==> config.mk <==
export PLATFORM = ihp-sg13g2
export DESIGN_NAME = seg_scan_decoder
export DESIGN_NICKNAME = d
export VERILOG_FILES = /design/src/rtl/seg_scan_pkg.sv /design/src/rtl/seg_pattern_decode.sv /design/src/rtl/seg_scan_decoder.sv
export SDC_FILE = /design/constraint.sdc
export NUM_CORES = 1
export LEC_CHECK = 0
export ABC_AREA = 1
export BUFFER_PORTS_ARGS = -buffer_cell sg13g2_buf_4
export CORE_UTILIZATION = 29
export DETAILED_ROUTE_END_ITERATION = 10
export SYNTH_ARGS = -nofsm -noshare
export SYNTH_HDL_FRONTEND = slang
export SYNTH_SLANG_ARGS = --single-unit
==> constraint.sdc <==
create_clock -name clk -period 2.2 [get_ports clk]
set_input_delay 0.33 -clock clk [delete_from_list [all_inputs] [get_ports clk]]
set_output_delay 0.33 -clock clk [all_outputs]
set_load 0.05 [all_outputs]
==> src/rtl/seg_scan_pkg.sv <==
// Shared types and constants for the seven-segment scan decoder.
// Holds the FSM state enum, the hex segment table and anode helper functions.
package seg_scan_pkg;

  typedef enum logic [1:0] {
    IDLE    = 2'd0,
    COLLECT = 2'd1,
    PUBLISH = 2'd2
  } state_t;

  localparam logic [3:0] AN_NONE = 4'hF;

  // Active-high gfedcba patterns for hex digits 0..F.
  localparam logic [6:0] SEG_PAT [16] = '{
    7'h3F, 7'h06, 7'h5B, 7'h4F, 7'h66, 7'h6D, 7'h7D, 7'h07,
    7'h7F, 7'h6F, 7'h77, 7'h7C, 7'h39, 7'h5E, 7'h79, 7'h71
  };

  function automatic logic an_onehot_low(input logic [3:0] an);
    logic [3:0] sel;
    sel = ~an;
    return (sel != 4'd0) && ((sel & (sel - 4'd1)) == 4'd0);
  endfunction

  function automatic logic [1:0] an_index(input logic [3:0] an);
    logic [1:0] idx;
    case (an)
      4'b1101: idx = 2'd1;
      4'b1011: idx = 2'd2;
      4'b0111: idx = 2'd3;
      default: idx = 2'd0;
    endcase
    return idx;
  endfunction

endpackage

==> src/rtl/seg_pattern_decode.sv <==
// Combinational decode of an active-high gfedcba pattern to a hex nibble.
// All-off decodes as a legal blank digit; unknown patterns are illegal.
module seg_pattern_decode
  import seg_scan_pkg::*;
(
  input  logic [6:0] pat,
  output logic [3:0] nibble,
  output logic       legal,
  output logic       blank
);

  always_comb begin
    nibble = 4'd0;
    blank  = (pat == 7'h00);
    legal  = (pat == 7'h00);
    for (int i = 0; i < 16; i++) begin
      if (pat == SEG_PAT[i]) begin
        nibble = 4'(i);
        legal  = 1'b1;
      end
    end
  end

endmodule

==> src/rtl/seg_scan_decoder.sv <==
// Recovers 4-digit frames from a scanned, active-low an/seg display bus.
// Define SEG_SCAN_SYNC_EN to add a two-flop input synchronizer (2 cycles latency).
module seg_scan_decoder
  import seg_scan_pkg::*;
#(
  parameter int STABLE_CYCLES  = 4,
  parameter int TIMEOUT_CYCLES = 1024
) (
  input  logic        clk,
  input  logic        rst,
  input  logic [3:0]  an,
  input  logic [7:0]  seg,
  input  logic        clr,
  output logic [15:0] digits,
  output logic [3:0]  dp,
  output logic [3:0]  blank,
  output logic        frame_valid,
  output logic        err,
  output logic        stale,
  output state_t      fsm_state
);

  localparam int CW = (STABLE_CYCLES > 2) ? $clog2(STABLE_CYCLES) : 1;
  localparam int TW = $clog2(TIMEOUT_CYCLES + 1);
  localparam logic [CW-1:0] CNT_MAX = CW'(STABLE_CYCLES - 1);
  localparam logic [CW-1:0] CNT_PRE = CW'(STABLE_CYCLES - 2);
  localparam logic [TW-1:0] TMO_MAX = TW'(TIMEOUT_CYCLES);

  logic [11:0] smp;

`ifdef SEG_SCAN_SYNC_EN
  logic [11:0] sync1_q, sync2_q;
  always_ff @(posedge clk or negedge rst) begin
    if (!rst) begin
      sync1_q <= 12'hFFF;
      sync2_q <= 12'hFFF;
    end else begin
      sync1_q <= {an, seg};
      sync2_q <= sync1_q;
    end
  end
  assign smp = sync2_q;
`else
  assign smp = {an, seg};
`endif

  // Dwell filter: one capture when a stable value has been seen STABLE_CYCLES times.
  logic [11:0]   prev_d, prev_q;
  logic [CW-1:0] cnt_d, cnt_q;
  logic          capture;

  always_comb begin
    prev_d = smp;
    cnt_d  = cnt_q;
    if (smp != prev_q)        cnt_d = '0;
    else if (cnt_q != CNT_MAX) cnt_d = cnt_q + 1'b1;
  end

  assign capture = (smp == prev_q) && (cnt_q == CNT_PRE);

  logic [3:0] cap_an;
  logic [7:0] cap_seg;
  logic [6:0] cap_pat;
  logic [3:0] dec_nib;
  logic       dec_legal, dec_blank;
  logic       cap_digit, cap_bad_an, err_set;
  logic [1:0] idx;

  assign cap_an     = prev_q[11:8];
  assign cap_seg    = prev_q[7:0];
  assign cap_pat    = ~cap_seg[6:0];
  assign cap_digit  = capture && an_onehot_low(cap_an);
  assign cap_bad_an = capture && (cap_an != AN_NONE) && !an_onehot_low(cap_an);
  assign err_set    = cap_bad_an || (cap_digit && !dec_legal);
  assign idx        = an_index(cap_an);

  seg_pattern_decode u_decode (
    .pat    (cap_pat),
    .nibble (dec_nib),
    .legal  (dec_legal),
    .blank  (dec_blank)
  );

  state_t state_d, state_q;
  logic [3:0]  seen_d, seen_q, seen_upd;
  logic [15:0] sh_nib_d, sh_nib_q, digits_d, digits_q;
  logic [3:0]  sh_dp_d, sh_dp_q, sh_blank_d, sh_blank_q;
  logic [3:0]  dp_d, dp_q, blank_d, blank_q;
  logic        err_d, err_q;
  logic [TW-1:0] tmo_d, tmo_q;

  assign seen_upd = seen_q | (4'b0001 << idx);

  always_ff @(posedge clk or negedge rst) begin
    if (!rst) state_q <= IDLE;
    else      state_q <= state_d;
  end

  always_comb begin
    state_d = state_q;
    case (state_q)
      IDLE:    if (cap_digit && idx == 2'd0) state_d = COLLECT;
      COLLECT: if (cap_digit && seen_upd == 4'hF) state_d = PUBLISH;
      PUBLISH: state_d = COLLECT;
      default: state_d = IDLE;
    endcase
  end

  always_comb begin
    frame_valid = (state_q == PUBLISH);
    fsm_state   = state_q;
  end

  // Shadow digits fill during COLLECT; outputs load on the edge entering PUBLISH.
  always_comb begin
    seen_d     = seen_q;
    sh_nib_d   = sh_nib_q;
    sh_dp_d    = sh_dp_q;
    sh_blank_d = sh_blank_q;
    digits_d   = digits_q;
    dp_d       = dp_q;
    blank_d    = blank_q;
    if (cap_digit && (state_q != IDLE || idx == 2'd0)) begin
      sh_nib_d[{idx, 2'b00} +: 4] = dec_nib;
      sh_dp_d[idx]                = ~cap_seg[7];
      sh_blank_d[idx]             = dec_blank;
      seen_d                      = seen_upd;
    end
    if (state_d == PUBLISH) begin
      digits_d = sh_nib_d;
      dp_d     = sh_dp_d;
      blank_d  = sh_blank_d;
      seen_d   = 4'd0;
    end
    err_d = err_set ? 1'b1 : (clr ? 1'b0 : err_q);
    if (frame_valid)          tmo_d = '0;
    else if (tmo_q != TMO_MAX) tmo_d = tmo_q + 1'b1;
    else                      tmo_d = tmo_q;
  end

  always_ff @(posedge clk or negedge rst) begin
    if (!rst) begin
      prev_q     <= 12'hFFF;
      cnt_q      <= '0;
      seen_q     <= 4'd0;
      sh_nib_q   <= 16'd0;
      sh_dp_q    <= 4'd0;
      sh_blank_q <= 4'hF;
      digits_q   <= 16'd0;
      dp_q       <= 4'd0;
      blank_q    <= 4'hF;
      err_q      <= 1'b0;
      tmo_q      <= '0;
    end else begin
      prev_q     <= prev_d;
      cnt_q      <= cnt_d;
      seen_q     <= seen_d;
      sh_nib_q   <= sh_nib_d;
      sh_dp_q    <= sh_dp_d;
      sh_blank_q <= sh_blank_d;
      digits_q   <= digits_d;
      dp_q       <= dp_d;
      blank_q    <= blank_d;
      err_q      <= err_d;
      tmo_q      <= tmo_d;
    end
  end

  assign digits = digits_q;
  assign dp     = dp_q;
  assign blank  = blank_q;
  assign err    = err_q;
  assign stale  = (tmo_q == TMO_MAX) && !frame_valid;

endmodule

==> ihp-sg13g2_excerpts/config.mk <==
# Excerpt of ihp-sg13g2/config.mk
# The design's config.mk overrides what is set with ?=.
export DONT_USE_CELLS += \
sg13g2_lgcp_1 \
sg13g2_sighold \
sg13g2_slgcp_1 \
sg13g2_dfrbp_2
export CORE_MARGIN ?= 17.5
export PLACE_DENSITY ?= 0.65
export MIN_ROUTING_LAYER    ?= Metal2
export MAX_ROUTING_LAYER    ?= Metal5
==> ihp-sg13g2_excerpts/tech.lef <==
# Excerpt of ihp-sg13g2/lef/sg13g2_tech.lef
LAYER Metal1
  TYPE ROUTING ;
  DIRECTION HORIZONTAL ;
  PITCH 0.42 ;
  WIDTH 0.16 ;
END Metal1
LAYER Metal2
  TYPE ROUTING ;
  DIRECTION VERTICAL ;
  PITCH 0.48 ;
  WIDTH 0.20 ;
END Metal2
LAYER Metal3
  TYPE ROUTING ;
  DIRECTION HORIZONTAL ;
  PITCH 0.42 ;
  WIDTH 0.20 ;
END Metal3
LAYER Metal4
  TYPE ROUTING ;
  DIRECTION VERTICAL ;
  PITCH 0.48 ;
  WIDTH 0.20 ;
END Metal4
LAYER Metal5
  TYPE ROUTING ;
  DIRECTION HORIZONTAL ;
  PITCH 0.42 ;
  WIDTH 0.20 ;
END Metal5
# Excerpt of ihp-sg13g2/lef/sg13g2_stdcell.lef
SITE CoreSite
  CLASS CORE ;
  SIZE 0.48 BY 3.78 ;
END CoreSite
==> ihp-sg13g2_excerpts/setRC.tcl <==
# Excerpt of ihp-sg13g2/setRC.tcl
# Resistance in kohm and capacitance in pF, per um of wire. Final timing uses extracted values instead.
set_layer_rc -layer Metal2 -resistance 2.53519E-03 -capacitance 1.69121E-04
set_layer_rc -layer Metal3 -resistance 1.54329E-03 -capacitance 1.82832E-04
set_layer_rc -layer Metal4 -resistance 6.31424E-04 -capacitance 1.66454E-04
set_layer_rc -layer Metal5 -resistance 6.84051E-04 -capacitance 8.57431E-05
set_wire_rc -signal -resistance 2.07259E-03 -capacitance 1.73072E-04
set_wire_rc -clock -resistance 2.48603E-03 -capacitance 1.44812E-04
==> ihp-sg13g2_excerpts/cells.lib <==
/* Excerpt of the cell library that the flow read, with its values unchanged. It holds, for a
   selection of cell families, the type with the most total area after synthesis (run 1). Some cells
   of the worst setup path after synthesis (run 1) are included. Some of that path's arcs have their
   delay table, in full. Further tables are examples, with their first few index points only.
   Everything else is left out. */
/* ihp-sg13g2/lib/sg13g2_stdcell_typ_1p20V_25C.lib */
library (sg13g2_stdcell_typ_1p20V_25C) {
  delay_model : table_lookup;
  capacitive_load_unit (1,pf);
  leakage_power_unit : "1pW";
  time_unit : "1ns";
  voltage_unit : "1V";
  nom_temperature : 25;
  nom_voltage : 1.2;
  operating_conditions (sg13g2_stdcell_typ_1p20V_25C) {
    process : 1;
    temperature : 25;
    voltage : 1.2;
  }
  lu_table_template (TIMING_DELAY_7x7ds1) {
    variable_1 : input_net_transition;
    variable_2 : total_output_net_capacitance;
  }
  power_lut_template (passive_POWER_7x1ds1) {
    variable_1 : input_transition_time;
  }
  cell (sg13g2_dfrbpq_1) {
    area : 48.9888;
    cell_leakage_power : 510.516;
    pin (Q) {
      direction : "output";
      function : "IQ";
      max_capacitance : 0.3;
    }
    pin (CLK) {
      direction : "input";
      capacitance : 0.00276968;
      internal_power () {
        rise_power (passive_POWER_7x1ds1) {
          index_1 ("0.0186, 0.0966");
          values ( \
            "0.0110468, 0.0106605" \
          );
        }
      }
    }
    pin (D) {
      direction : "input";
      capacitance : 0.00141962;
    }
    pin (RESET_B) {
      direction : "input";
      capacitance : 0.00508666;
    }
    ff (IQ,IQN) {
      clear : "RESET_B'";
      clocked_on : "CLK";
      next_state : "D";
    }
  }
  cell (sg13g2_inv_1) {
    area : 5.4432;
    cell_leakage_power : 63.0032;
    pin (Y) {
      direction : "output";
      function : "!(A)";
      max_capacitance : 0.3;
      timing () {
        related_pin : "A";
        timing_sense : negative_unate;
        timing_type : combinational;
        cell_fall (TIMING_DELAY_7x7ds1) {
          index_1 ("0.0186, 0.0966, 0.174, 0.3294, 0.6408, 1.263, 2.5074");
          index_2 ("0.001, 0.0234, 0.039, 0.0648, 0.108, 0.18, 0.3");
          values ( \
            "0.0198838, 0.0721482, 0.106608, 0.163526, 0.258838, 0.417664, 0.68239", \
            "0.0396842, 0.11785, 0.155482, 0.21366, 0.309006, 0.467732, 0.732414", \
            "0.0504068, 0.151895, 0.196172, 0.259858, 0.357974, 0.517016, 0.781368", \
            "0.0639681, 0.20284, 0.259958, 0.33725, 0.447722, 0.613551, 0.87889", \
            "0.0825663, 0.278092, 0.355484, 0.457674, 0.59548, 0.788178, 1.07181", \
            "0.10692, 0.382434, 0.493138, 0.633677, 0.820791, 1.06594, 1.40599", \
            "0.138582, 0.518518, 0.678865, 0.883179, 1.1421, 1.4823, 1.92415" \
          );
        }
      }
    }
    pin (A) {
      direction : "input";
      capacitance : 0.00286745;
    }
  }
  cell (sg13g2_nand2_1) {
    area : 7.2576;
    cell_leakage_power : 81.2456;
    pin (Y) {
      direction : "output";
      function : "!(A*B)";
      max_capacitance : 0.3;
    }
    pin (A) {
      direction : "input";
      capacitance : 0.00288593;
    }
    pin (B) {
      direction : "input";
      capacitance : 0.00297812;
    }
  }
  cell (sg13g2_nand4_1) {
    area : 10.8864;
    pin (Y) {
      direction : "output";
      function : "!(A*B*C*D)";
      max_capacitance : 0.3;
      timing () {
        related_pin : "A";
        timing_sense : negative_unate;
        timing_type : combinational;
        cell_rise (TIMING_DELAY_7x7ds1) {
          index_1 ("0.0186, 0.0966, 0.174, 0.3294, 0.6408, 1.263, 2.5074");
          index_2 ("0.001, 0.0234, 0.039, 0.0648, 0.108, 0.18, 0.3");
          values ( \
            "0.0272544, 0.0907524, 0.133989, 0.205571, 0.324984, 0.524647, 0.856507", \
            "0.0525253, 0.133998, 0.17854, 0.250373, 0.369852, 0.569288, 0.901467", \
            "0.0650716, 0.168484, 0.217994, 0.292364, 0.412489, 0.611684, 0.943915", \
            "0.0814472, 0.222153, 0.284059, 0.370227, 0.497999, 0.699821, 1.03207", \
            "0.0997191, 0.299722, 0.383367, 0.49595, 0.649433, 0.870393, 1.21101", \
            "0.115788, 0.398111, 0.518628, 0.67223, 0.877459, 1.15124, 1.53689", \
            "0.120122, 0.51377, 0.687656, 0.911749, 1.19725, 1.56992, 2.06166" \
          );
        }
      }
    }
    pin (A) {
      direction : "input";
      capacitance : 0.00287103;
    }
    pin (B) {
      direction : "input";
      capacitance : 0.00301034;
    }
    pin (C) {
      direction : "input";
      capacitance : 0.00302907;
    }
    pin (D) {
      direction : "input";
      capacitance : 0.00299934;
    }
  }
  cell (sg13g2_nor2_1) {
    area : 7.2576;
    cell_leakage_power : 82.9235;
    pin (Y) {
      direction : "output";
      function : "!(A+B)";
      max_capacitance : 0.3;
      timing () {
        related_pin : "A";
        timing_sense : negative_unate;
        timing_type : combinational;
        cell_fall (TIMING_DELAY_7x7ds1) {
          index_1 ("0.0186, 0.0966, 0.174, 0.3294, 0.6408, 1.263, 2.5074");
          index_2 ("0.001, 0.0234, 0.039, 0.0648, 0.108, 0.18, 0.3");
          values ( \
            "0.025147, 0.0766595, 0.111257, 0.168277, 0.263659, 0.422567, 0.687349", \
            "0.0514367, 0.123247, 0.160424, 0.218452, 0.313842, 0.472716, 0.7375", \
            "0.0665129, 0.158645, 0.202051, 0.265063, 0.362905, 0.521918, 0.786488", \
            "0.0866908, 0.21205, 0.267323, 0.343777, 0.45335, 0.618683, 0.883989", \
            "0.113926, 0.290583, 0.365769, 0.466, 0.602317, 0.793894, 1.07699", \
            "0.148626, 0.400171, 0.507214, 0.64446, 0.829718, 1.07396, 1.41199", \
            "0.191444, 0.541828, 0.697173, 0.897456, 1.15292, 1.49153, 1.93182" \
          );
        }
      }
    }
    pin (A) {
      direction : "input";
      capacitance : 0.00304068;
    }
    pin (B) {
      direction : "input";
      capacitance : 0.00291906;
    }
  }
  cell (sg13g2_o21ai_1) {
    area : 9.072;
    cell_leakage_power : 126.64;
    pin (Y) {
      direction : "output";
      function : "!((A1+A2)*B1)";
      max_capacitance : 0.3;
    }
    pin (A1) {
      direction : "input";
      capacitance : 0.00337155;
    }
    pin (A2) {
      direction : "input";
      capacitance : 0.0033406;
    }
    pin (B1) {
      direction : "input";
      capacitance : 0.00320963;
    }
  }
}
Word level (Yosys, flattened, before mapping)
Cells that the tools add are included.
{ "word_totals": {"ff_bits": 80, "latchBits": 0, "mem_bits_rw": 0, "mem_bits_ro": 0, "input_bits": 15, "out_inout_bits": 29, "memories": 0} }
{ "classes": {"addsub": 4, "mul": 0, "div": 0, "magnitude_cmp": 2, "eq_ne": 30, "shift": 3, "n_mux": 51, "bitwise": 5, "reduce_logical": 26} }
{ "op_table": {"columns": ["operator", "count"], "rows": [
  ["$eq 7x7->1 const B", 12],
  ["$mux 4", 12],
  ["$mux 11", 2],
  ["$mux 1", 20],
  ["$bwmux 16", 1],
  ["$mux 16", 1],
  ["$shift 4x6->16 const A", 1],
  ["$shiftx 4x6->16", 1],
  ["$eq 7x3->1 const B", 2],
  ["$eq 7x6->1 const B", 2],
  ["$eq 12x12->1", 1],
  ["$eq 4x4->1 const B", 3],
  ["$mux 2", 6],
  ["$mux 3", 4],
  ["$ne 12x12->1", 1],
  ["$pmux 2 s3", 2],
  ["$add 11x1->11 const B", 1],
  ["$eq 11x11->1 const B", 1],
  ["$logic_and 1x1->1", 11],
  ["$ne 11x11->1 const B", 1],
  ["$reduce_bool 2->1", 5],
  ["$bwmux 4", 2],
  ["$logic_not 7->1", 1],
  ["$not 7->7", 1],
  ["other kinds (21)", 27]
]} }

Longest topological paths before layout
Gate-level depths: netlist (run 1).
{ "logic_depth": {"depth_word": 22, "ltp_mapped": 15} }

Cells and area by module
Synthesis (run 1) repeated with hierarchy kept, for this count alone.
{ "unflattened": {"hier_cells": 451, "hier_area_um2": 7068.9} }
{ "by_module_without_submodules": {"columns": ["mod", "n_inst", "cells_per_inst", "area_each_um2"], "rows": [
  ["seg_scan_decoder", 1, 373, 6417.5],
  ["seg_pattern_decode", 1, 78, 651.4]
]} }

Worst setup path before layout (run 1)
OpenSTA, ideal clock, no wires.
{ "synth_path": {"kind": "register -> output", "start": "reg state_q[1], in the netlist fsm_state[1]", "end": "out stale", "t_arrival_ns": 1.340, "required_ns": 1.870, "setup_slack_ns": 0.530, "path_stages_with_launch": 6, "path_buffers": 0, "cell_sequence": "dfrbpq_1 -> inv_1 -> nor2_1 -> inv_1 -> nand4_1 -> nor2_1"} }
{ "synth_between": {"elab_chain_cells": 3} }
{ "synth_rtl": {"columns": ["item", "line_no", "source"], "rows": [
  ["start: declaration", "seg_scan_decoder.sv:84", "state_t state_d, state_q;"],
  ["start signal: assignment", "seg_scan_decoder.sv:96", "else state_q <= state_d;"],
  ["$eq 2x2->1", "seg_scan_decoder.sv:110", "frame_valid = (state_q == PUBLISH);"],
  ["via frame_valid", "seg_scan_decoder.sv:17", "output logic frame_valid,"],
  ["$logic_not 1->1", "seg_scan_decoder.sv:173", "assign stale = (tmo_q == TMO_MAX) && !frame_valid;"],
  ["$logic_and 1x1->1", "seg_scan_decoder.sv:173", null],
  ["end: declaration", "seg_scan_decoder.sv:19", "output logic stale,"]
]} }
The timed path passes the listed nets, and every way through them passes these cells.

Final worst setup path (run 1)
{ "layout_path": {"start": "reg prev_q[10]", "end": "reg digits_q[8], in the netlist digits[8]"} }
{ "layout_between": {"elab_chain_cells": 10, "elab_cells_between_ends": 30} }
{ "layout_rtl": {"columns": ["item", "line_no", "source"], "rows": [
  ["start: declaration", "seg_scan_decoder.sv:48", "logic [11:0] prev_d, prev_q;"],
  ["start signal: assignment", "seg_scan_decoder.sv:155", "prev_q <= prev_d;"],
  ["$not 4->4", "seg_scan_pkg.sv:21", "sel = ~an;"],
  ["$sub 4x1->4", "seg_scan_pkg.sv:22", "return (sel != 4'd0) && ((sel & (sel - 4'd1)) == 4'd0);"],
  ["$and 4x4->4", "seg_scan_pkg.sv:22", null],
  ["$logic_not 4->1", "seg_scan_pkg.sv:22", null],
  ["$logic_and 1x1->1", "seg_scan_pkg.sv:22", null],
  ["$logic_and 1x1->1", "seg_scan_decoder.sv:72", "assign cap_digit = capture && an_onehot_low(cap_an);"],
  ["$logic_and 1x1->1 (on tied branches)", "seg_scan_decoder.sv:103, seg_scan_decoder.sv:102", null],
  ["$mux 2 (on tied branches)", "seg_scan_decoder.sv:103, seg_scan_decoder.sv:102", null],
  ["$pmux 2 s3", "seg_scan_decoder.sv:101", "case (state_q)"],
  ["$eq 2x2->1", "seg_scan_decoder.sv:129", "if (state_d == PUBLISH) begin"],
  ["end signal: assignment", "seg_scan_decoder.sv:161", "digits_q <= digits_d;"],
  ["end: declaration", "seg_scan_decoder.sv:86", "logic [15:0] sh_nib_d, sh_nib_q, digits_d, digits_q;"]
]} }
Several ways; a longest one is shown, not always the timed one.
A chain may end at the register's enable or synchronous reset.

The excerpt's cells in the synthesized netlist (run 1)
{ "synth_cells_by_type": {"columns": ["cell_type", "count", "area_um2"], "rows": [
  ["dfrbpq_1", 80, 3919.1],
  ["nand2_1", 123, 892.7],
  ["inv_1", 70, 381.0],
  ["nor2_1", 38, 275.8],
  ["o21ai_1", 29, 263.1],
  ["nand4_1", 8, 87.1],
  ["other types (17)", 113, 1170.3],
  ["all cells", 461, 6989.1]
]} }

Worst setup path after synthesis (run 1), arc by arc
OpenSTA, ideal clock, no wires.
{ "synth_path_start": {"kind": "register -> output", "launch_clk_at_ns": 0.0000} }
{ "synth_arcs": {"columns": ["cell_type", "pins", "edges", "input_slew_ns", "fanout", "output_load_pF", "arc_delay_ns"], "rows": [
  ["dfrbpq_1", "CLK to Q", "rise to rise", 0.0000, 5, 0.0674, 0.3348],
  ["inv_1", "A to Y", "rise to fall", 0.2793, 2, 0.0060, 0.0879],
  ["nor2_1", "B to Y", "fall to rise", 0.0666, 8, 0.0708, 0.4626],
  ["inv_1", "A to Y", "rise to fall", 0.5894, 6, 0.0174, 0.2158],
  ["nand4_1", "A to Y", "fall to rise", 0.1645, 1, 0.0030, 0.0726],
  ["nor2_1", "A to Y", "rise to fall", 0.0571, 2, 0.0528, 0.1663]
]} }
{ "synth_path_end": {"t_arrival_ns": 1.3400, "required_ns": 1.8700, "setup_slack_ns": 0.5300} }

==> flow_summary.json, run 1 <==
{
  "yosysSeqAreaShare_pct": 56.1,
  "finalCritPeriodShare_pct": 77.4,
  "wl_mm": 12.4,
  "track_usage_pct": 4.99,
  "tapCellCount": 0,
  "start_kind": "flop",
  "crit_chain": "nor2_1, nand3_1, inv_2, nor2_2, inv_2, nor2_2, inv_1, nand2_1, nand2_2, nor3_2, buf_1, buf_1, nand2_1, nand2_1",
  "p_int_uw": 3060,
  "hold_path_class": "input port to flop",
  "drc_errors": 0,
  "path_delay_family": "simple AND/OR/NAND/NOR gates",
  "start_util_pct": 29.9,
  "avgSynthCellArea_um2": 15.2,
  "cts_tree": "built",
  "violations": "max-fanout violations",
  "tightest_slew_ps": 411,
  "slowest_delay_ps": 250,
  "antenna_found_initial": 0,
  "ir_drop_uv": 6290,
  "antenna_left": 0,
  "die_h_um": 190,
  "cp.required_ps": 2380,
  "vias_per_cell": 5.69,
  "yosysTopAreaCell": "dfrbpq_1",
  "wl_per_cell_um": 23.0,
  "netlist_top_cells_area": "dfrbpq_1, nand2_1, inv_1",
  "cp_max_fo": 8,
  "setup_viol": 0,
  "seq_area_um2": 3920,
  "grt_pass1_vias": 3324,
  "syn_area_um2": 6990,
  "path_class": "flop to flop",
  "clkTransAtPathRegs_ps": 30,
  "synth_cell_types": 23,
  "yosysTopAreaCellShare_pct": 56.1,
  "gp_congestion": 0.476,
  "timing.critical_path.mode_cell": "nand2_1",
  "grt_pass1_wl_mm": 20.6,
  "clock-root-buffer": "buf_8",
  "yosysWarnings": 1,
  "clock_path_buffers": 2,
  "max_cap_violations": 0,
  "power_density_nw_per_um2": 423,
  "drv_fanout": 1,
  "htree_levels": 4,
  "hold_violations": 0,
  "layout-drive-gt1-share_pct": 14.5,
  "die_area_um2": 36200,
  "outcome": "finished with violations",
  "area_growth_pct": 21.2,
  "row_count": 40,
  "synth_commonest_cells": "nand2_1, dfrbpq_1, inv_1",
  "cp_slowest_cell": "dfrbpq_1",
  "hold_buffers": 0,
  "setup_tns_ps": 0,
  "skew_ps": 8.12,
  "p_sw_share_pct": 14.7,
  "switchingPower_uw": 527,
  "cp.arrival_ps": 1880,
  "post-cts-setup-buffers": 0,
  "p_clk_share_pct": 43.0,
  "p_leak_uw": 0.978,
  "drt_iter0_drc": 198,
  "nNetsFinal": 556,
  "pwr-share-comb_pct": 2.8,
  "cts_buffers": 17,
  "num_vias": 3068,
  "fillers": 1516,
  "drv_slew": 0,
  "power_frac_seq_pct": 54.2,
  "clock-sinks": 80,
  "grt-ovfl-total": 0,
  "rsz0062_at_grt": "no",
  "coreArea_um2": 23400,
  "first_pass_iters": 4,
  "post-route-min-period_ps": 1700,
  "die_x_um": 190,
  "synth_ff_type": "dfrbpq_1",
  "critPathCaptureType": "flop",
  "synth_nets": 476,
  "synth-seq-cells": 80,
  "yosysMostFrequentCell": "nand2_1",
  "n_antenna_cell": 0,
  "syn_inst": 461,
  "fmax_ghz": 0.588,
  "portBuffers": 43,
  "multi_input_area_um2": 2590,
  "dpl.hpwl_mm": 9.98,
  "io_pins": 44,
  "cts_resized": 0,
  "grt_max_degree": 17,
  "worstSkewPairLatency_ps": 300,
  "critPathBufInv": 5,
  "power_uw": 3590,
  "timing.slew.headroom_pct": 83.6
}
## logic make-up (layout without fill, tap and decap cells)
| logic type | Yosys count | count (layout) | share of synthesized area, % |
|---|---|---|---|
| AND/OR/NAND/NOR | 238 | 238 | 27.6 |
| flip-flops | 80 | 80 | 56.1 |
| buffers and inverters | 80 | 158 | 6.91 |
| AO/OA/AOI/OAI | 47 | 47 | 6.10 |
| XOR/XNOR | 16 | 16 | 3.32 |
## stage by stage
stage	util [%]	setup WS (ps)	area (um^2)	cells	hold WS, ps
5_1_grt	36.3	287	8470	539	139
4_1_cts	36.3	489	8470	539	140
3_3_place_gp	33.0	381	7720	522	267
6_report	36.3	498	8470	539	160
2_1_floorplan	-	530	6990	461	251
3_5_place_dp	33.0	357	7720	522	270
## registers in the layout (all words and copies together), names as in the netlist
register and count:
digits 16, dp 4, sh_dp_q 4, tmo_q 11, prev_q 12, sh_nib_q 16, fsm_state 2, err 1
cnt_q 2, sh_blank_q 4, blank 4, seen_q 4
## placed cells by master (no fill, tap or decap)
cell,instances
nand2_1,123
dfrbpq_1,80
inv_1,70
buf_4,43
nor2_1,38
o21ai_1,29
nand3_1,28
buf_1,23
a21oi_1,18
buf_16,16
nor3_1,13
nand2b_1,10
xnor2_1,8
xor2_1,8
nand4_1,8
nor2_2,5
nand2_2,4
nor3_2,3
and2_1,3
inv_2,2
nor4_1,2
buf_2,2
nand2b_2,1
inv_4,1
buf_8,1
## cell type report
class	count	share of cell area (%)
Inverter	73	4.80
Timing Repair Buffer	68	9.55
Sequential cell	80	46.3
Multi-Input combinational cell	301	30.5
Clock buffer	17	8.85
## power by group through the flow
| stage | combinational (uW) | sequential [uW] | clock (uW) |
|---|---|---|---|
| floorplan | 47.3 | 1960 | 0 |
| global placement | 98.0 | 1960 | 0 |
| detailed placement | 100 | 1960 | 0 |
| CTS | 101 | 1950 | 1570 |
| global route | 113 | 1950 | 1630 |
| finish | 100 | 1950 | 1540 |
## final timing paths
check                      startpoint             to  slack (ps)  cells past startpoint
max                        prev_q[10]      digits[8]         500                     14
min                            seg[4]      prev_q[4]         160                      2
max reg2reg                prev_q[10]      digits[8]         500                     14
min reg2reg                  tmo_q[0]       tmo_q[0]         270                      1
max in group asynchronous         rst    sh_nib_q[4]        1310                      4
min in group asynchronous         rst  sh_blank_q[0]         260                      1
## metal layers
| metal | global-route usage [%] | wire length, um | share of wire (%) |
|---|---|---|---|
| Metal2 | 12.0 | 6540 | 53 |
| Metal3 | 8.28 | 5700 | 46 |
| Metal4 | 0.0493 | 173 | 1.4 |
| Metal5 | 0 | 0 | 0 |
No activity file was read; power rests on OpenSTA's default activity.
==> run 2: changes to the inputs <==
==> constraint.sdc (replaced) <==
create_clock -name clk -period 1.7 [get_ports clk]
set_input_delay 0.255 -clock clk [delete_from_list [all_inputs] [get_ports clk]]
set_output_delay 0.255 -clock clk [all_outputs]
set_load 0.05 [all_outputs]
==> run 2 against run 1 <==
  * The flow still finishes with violations (max-fanout violations)
  * Core utilization rose by 1.2 points
  * Register-to-register slack worse by 370 ps
  * Die area unchanged
  * Clock skew barely moved
  * Sequential power increased by 29%
  * Clock power is 30% higher
  * Non-clock buffer count up 26
  * Sequential share of layout area fell by 1.3 points
  * Worst hold slack got worse by 78 ps
  * Critical path depth shrank 3
  * Critical path type unchanged
  * Critical endpoint is now blank[2]
  * Largest cell class unchanged
==> flow_summary.json, run 2 (synthesized netlist as in run 1, its figures left out) <==
{
  "start_util_pct": 29.9,
  "path_class": "flop to flop",
  "drc_errors": 0,
  "grt_max_degree": 17,
  "hold_violations": 0,
  "clock-root-buffer": "buf_8",
  "nNetsFinal": 582,
  "io_pins": 44,
  "pwr-share-comb_pct": 3.1,
  "row_count": 40,
  "antenna_left": 0,
  "portBuffers": 43,
  "cts_tree": "built",
  "skew_ps": 8.07,
  "start_kind": "flop",
  "rsz0062_at_grt": "no",
  "tightest_slew_ps": 335,
  "grt_pass1_vias": 3410,
  "post-route-util_pct": 37.5,
  "tapCellCount": 0,
  "critPathCaptureType": "flop",
  "drt_iter0_drc": 154,
  "max_cap_violations": 0,
  "setup_viol": 0,
  "vias_per_cell": 5.65,
  "p_leak_uw": 0.969,
  "setup_tns_ps": 0,
  "cp.required_ps": 1860,
  "power_uw": 4660,
  "antenna_found_initial": 0,
  "die_area_um2": 36200,
  "p_int_uw": 3970,
  "clock_path_buffers": 2,
  "power_density_nw_per_um2": 533,
  "worstSkewPairLatency_ps": 300,
  "violations": "max-fanout violations",
  "p_clk_share_pct": 42.9,
  "finalCritPeriodShare_pct": 92.2,
  "num_vias": 3190,
  "ir_drop_uv": 32200,
  "hold_path_class": "input port to flop",
  "grt-ovfl-total": 0,
  "gp_congestion": 0.478,
  "timing.slew.headroom_pct": 86.6,
  "layout-drive-gt1-share_pct": 17.2,
  "outcome": "finished with violations",
  "switchingPower_uw": 691,
  "grt_pass1_wl_mm": 21.3,
  "cp_max_fo": 4,
  "die_x_um": 190,
  "drv_slew": 0,
  "drv_fanout": 1,
  "fmax_ghz": 0.638,
  "wl_mm": 12.8,
  "p_sw_share_pct": 14.8,
  "clkTransAtPathRegs_ps": 30,
  "final_cell_mix": "nand2_1, dfrbpq_1, inv_1, buf_4, buf_1",
  "htree_levels": 4,
  "cts_buffers": 17,
  "power_frac_seq_pct": 54.0,
  "wl_per_cell_um": 22.7,
  "track_usage_pct": 5.14,
  "dpl.hpwl_mm": 10.2,
  "clock-sinks": 80,
  "n_antenna_cell": 0,
  "coreArea_um2": 23400,
  "hold_buffers": 0,
  "cp.arrival_ps": 1730,
  "final_common_cell": "nand2_1",
  "post-route-min-period_ps": 1570,
  "area_growth_pct": 25.2,
  "die_h_um": 190,
  "first_pass_iters": 4
}
run 2: final cells by class:
cell class                 instances  area, um^2
clock buffer                      17         749
inverter                          73         406
fill                            1467       14600
sequential                        80        3930
timing repair buffer              94        1060
multi-input combinational        301        2610
run 2: power groups by stage:
stage	sequential, uW	combinational, uW	clock, uW
2_1_floorplan	2540	61.2	0
3_3_place_gp	2540	136	0
3_5_place_dp	2540	139	0
4_1_cts	2510	139	2030
5_1_grt	2520	163	2110
6_report	2520	144	2000
run 2: repair_timing:
action / in CTS / in global routing
endpoints found under the setup margin: 0 / 22
resized for setup: 0 / 11
setup buffers: 0 / 8
run 2: routing by layer:
layer / GRT usage (%) / routed length (um)
Metal5: 0 / 0
Metal4: 0.0123 / 128
Metal3: 8.65 / 5890
Metal2: 12.2 / 6800
run 2: per-stage QoR:
step	instance area [um^2]	cells	worst slack, ps	hold slack, ps
after global placement	7910	540	105	262
after global routing	8750	565	4.22	56.7
after floorplan	6990	461	105	251
final	8750	565	133	82.1
after detailed placement	7910	540	71.7	266
after CTS	8650	557	64.3	67.7
run 2: final timing paths:
kind | from | endpoint | slack (ps) | cells past startpoint
min in group asynchronous | rst | sh_nib_q[13] | 150 | 1
max | prev_q[8] | blank[2] | 130 | 11
min reg2reg | tmo_q[0] | tmo_q[0] | 280 | 1
max reg2reg | prev_q[8] | blank[2] | 130 | 11
min | an[3] | prev_q[11] | 80 | 2
max in group asynchronous | rst | cnt_q[0] | 1080 | 3
run 2: worst max-delay path, cell delays in order, from the launching register on:
cell	delay [ps]
dfrbpq_1	200
nor2_2	90
inv_1	80
nor3_2	200
nor2_1	70
nor3_1	140
nand2_2	90
nand2b_2	130
nor2_2	140
buf_1	110
nand3_1	120
o21ai_1	60
==> run 3: changes to the inputs <==
==> constraint.sdc (replaced) <==
create_clock -name clk -period 1.9 [get_ports clk]
set_input_delay 0.285 -clock clk [delete_from_list [all_inputs] [get_ports clk]]
set_output_delay 0.285 -clock clk [all_outputs]
set_load 0.05 [all_outputs]
==> run 3 against run 2 <==
  * The run still ends with max-fanout violations unresolved
  * Combinational power shrank 19%
  * Worst setup slack gained 83 ps
  * Cell area shrank 2.8%
  * Via count shrank 1.4%
  * Global-route usage shrank 0.051 points
  * Worst hold slack gained 35 ps
  * Core utilization shrank 1.0 points
  * Power shrank 11%
  * Sequential share of layout area grew 1.1 points
  * Critical path type unchanged
==> flow_summary.json, run 3 (synthesized netlist as in run 1, its figures left out) <==
{
  "io_pins": 44,
  "metal4_length_um": 335,
  "cts_resized": 0,
  "cp.arrival_ps": 1860,
  "area_growth_pct": 21.7,
  "timing.critical_path.mode_cell": "nand2_1",
  "grt_max_degree": 17,
  "antenna_found_initial": 0,
  "r2r_slack_ps": 220,
  "die_h_um": 190,
  "power_density_nw_per_um2": 488,
  "start_util_pct": 29.9,
  "start_kind": "flop",
  "min_to": "prev_q[8]",
  "htree_levels": 4,
  "path_class": "flop to flop",
  "clock_path_buffers": 2,
  "timing.slew.headroom_pct": 83.0,
  "nNetsFinal": 558,
  "hold_depth": 2,
  "crit_chain": "xor2_1, nand2_1, nor2_1, nand4_1, nor2_2, nand2_2, buf_1, o21ai_1, nand2_1, nand2_1",
  "first_pass_iters": 4,
  "drv_slew": 0,
  "hold_violations": 0,
  "skew_ps": 3.32,
  "die_area_um2": 36200,
  "vias_per_cell": 5.81,
  "num_vias": 3144,
  "dpl.hpwl_mm": 10.1,
  "portBuffers": 43,
  "cts_buffers": 17,
  "metal2_length_mm": 6.67,
  "cp.required_ps": 2070,
  "post-cts-setup-buffers": 0,
  "layout-drive-gt1-share_pct": 14.6,
  "wl_mm": 12.7,
  "coreArea_um2": 23400,
  "hold_buffers": 0,
  "critPathCaptureType": "flop",
  "gp_congestion": 0.477,
  "track_usage_pct": 5.09,
  "violations": "max-fanout violations",
  "drt_iter0_drc": 128,
  "cts_tree": "built",
  "tightest_slew_ps": 427,
  "clock-sinks": 80,
  "hp-start": "an[0]",
  "drv_fanout": 1,
  "metal3_length_mm": 5.70,
  "clock-root-buffer": "buf_8",
  "finalCritPeriodShare_pct": 88.7,
  "worstSkewPairLatency_ps": 290,
  "worstReg2RegStart": "prev_q[4]",
  "rsz0062_at_grt": "no",
  "wl_per_cell_um": 23.5,
  "reg2reg_depth": 10,
  "slowest_delay_ps": 240,
  "r2r-end": "digits[9]",
  "ir_drop_uv": 6830,
  "grt_pass1_vias": 3288,
  "drc_errors": 0,
  "post-route-min-period_ps": 1680,
  "fmax_ghz": 0.594,
  "whs_ps": 117,
  "hold_path_class": "input port to flop",
  "grt-ovfl-total": 0,
  "clkTransAtPathRegs_ps": 30,
  "n_antenna_cell": 0,
  "setup_tns_ps": 0,
  "p_leak_uw": 0.980,
  "finalNonFillerCells": 541,
  "cp_max_fo": 7,
  "grt_pass1_wl_mm": 21.1,
  "cp_slowest_cell": "dfrbpq_1",
  "row_count": 40,
  "outcome": "finished with violations",
  "die_x_um": 190,
  "max_cap_violations": 0,
  "final_cell_mix": "nand2_1, dfrbpq_1, inv_1, buf_4, nor2_1",
  "antenna_left": 0,
  "tapCellCount": 0,
  "dp.cells": 524,
  "setup_viol": 0,
  "final_common_cell": "nand2_1"
}
==> run 3: per-layer routing <==
| metal | global-route usage, % | up-vias | part of all wire [%] |
|---|---|---|---|
| Metal5 | 0 | - | 0 |
| Metal1 | - | 1673 | - |
| Metal3 | 8.10 | 55 | 45 |
| Metal4 | 0 | 0 | 2.6 |
| Metal2 | 12.7 | 1416 | 53 |
==> run 3: cell type report <==
cell class | count | area [um^2]
Fill cell | 1483 | 14900
Multi-Input combinational cell | 301 | 2590
Sequential cell | 80 | 3920
Clock buffer | 17 | 749
Inverter | 73 | 406
Timing Repair Buffer | 70 | 846
==> run 3: worst max path at each step <==
stage                       startpoint    endpoint  depth (start not counted)
after floorplan           fsm_state[1]       stale                          5
after global placement          seg[1]    blank[1]                         13
after detailed placement         an[0]   digits[8]                         13
after CTS                    prev_q[9]  digits[11]                         10
after global routing         prev_q[4]   digits[9]                         10
final                        prev_q[4]   digits[9]                         10
==> run 3: where the power goes <==
group,switching [uW],internal [uW]
logic,73.1,44.0
clock network,524,1260
registers,12.4,2240
total,610,3540
==> run 3: worst max-delay path: cells and delay by family, from the launching register on <==
kind	cells	cell delay [ps]
flip-flops	1	240
AO/OA/AOI/OAI	1	150
AND/OR/NAND/NOR	7	840
XOR/XNOR	1	170
buffers and inverters	1	160
==> run 3: through the flow <==
step	instance area (um^2)	utilization, %	setup WS [ps]	power, uW
after floorplan	6990	-	275	2320
after global placement	7760	33.2	127	2390
after global routing	8510	36.4	24.1	4260
after CTS	8510	36.4	208	4190
final	8510	36.4	215	4150
after detailed placement	7760	33.2	137	2390
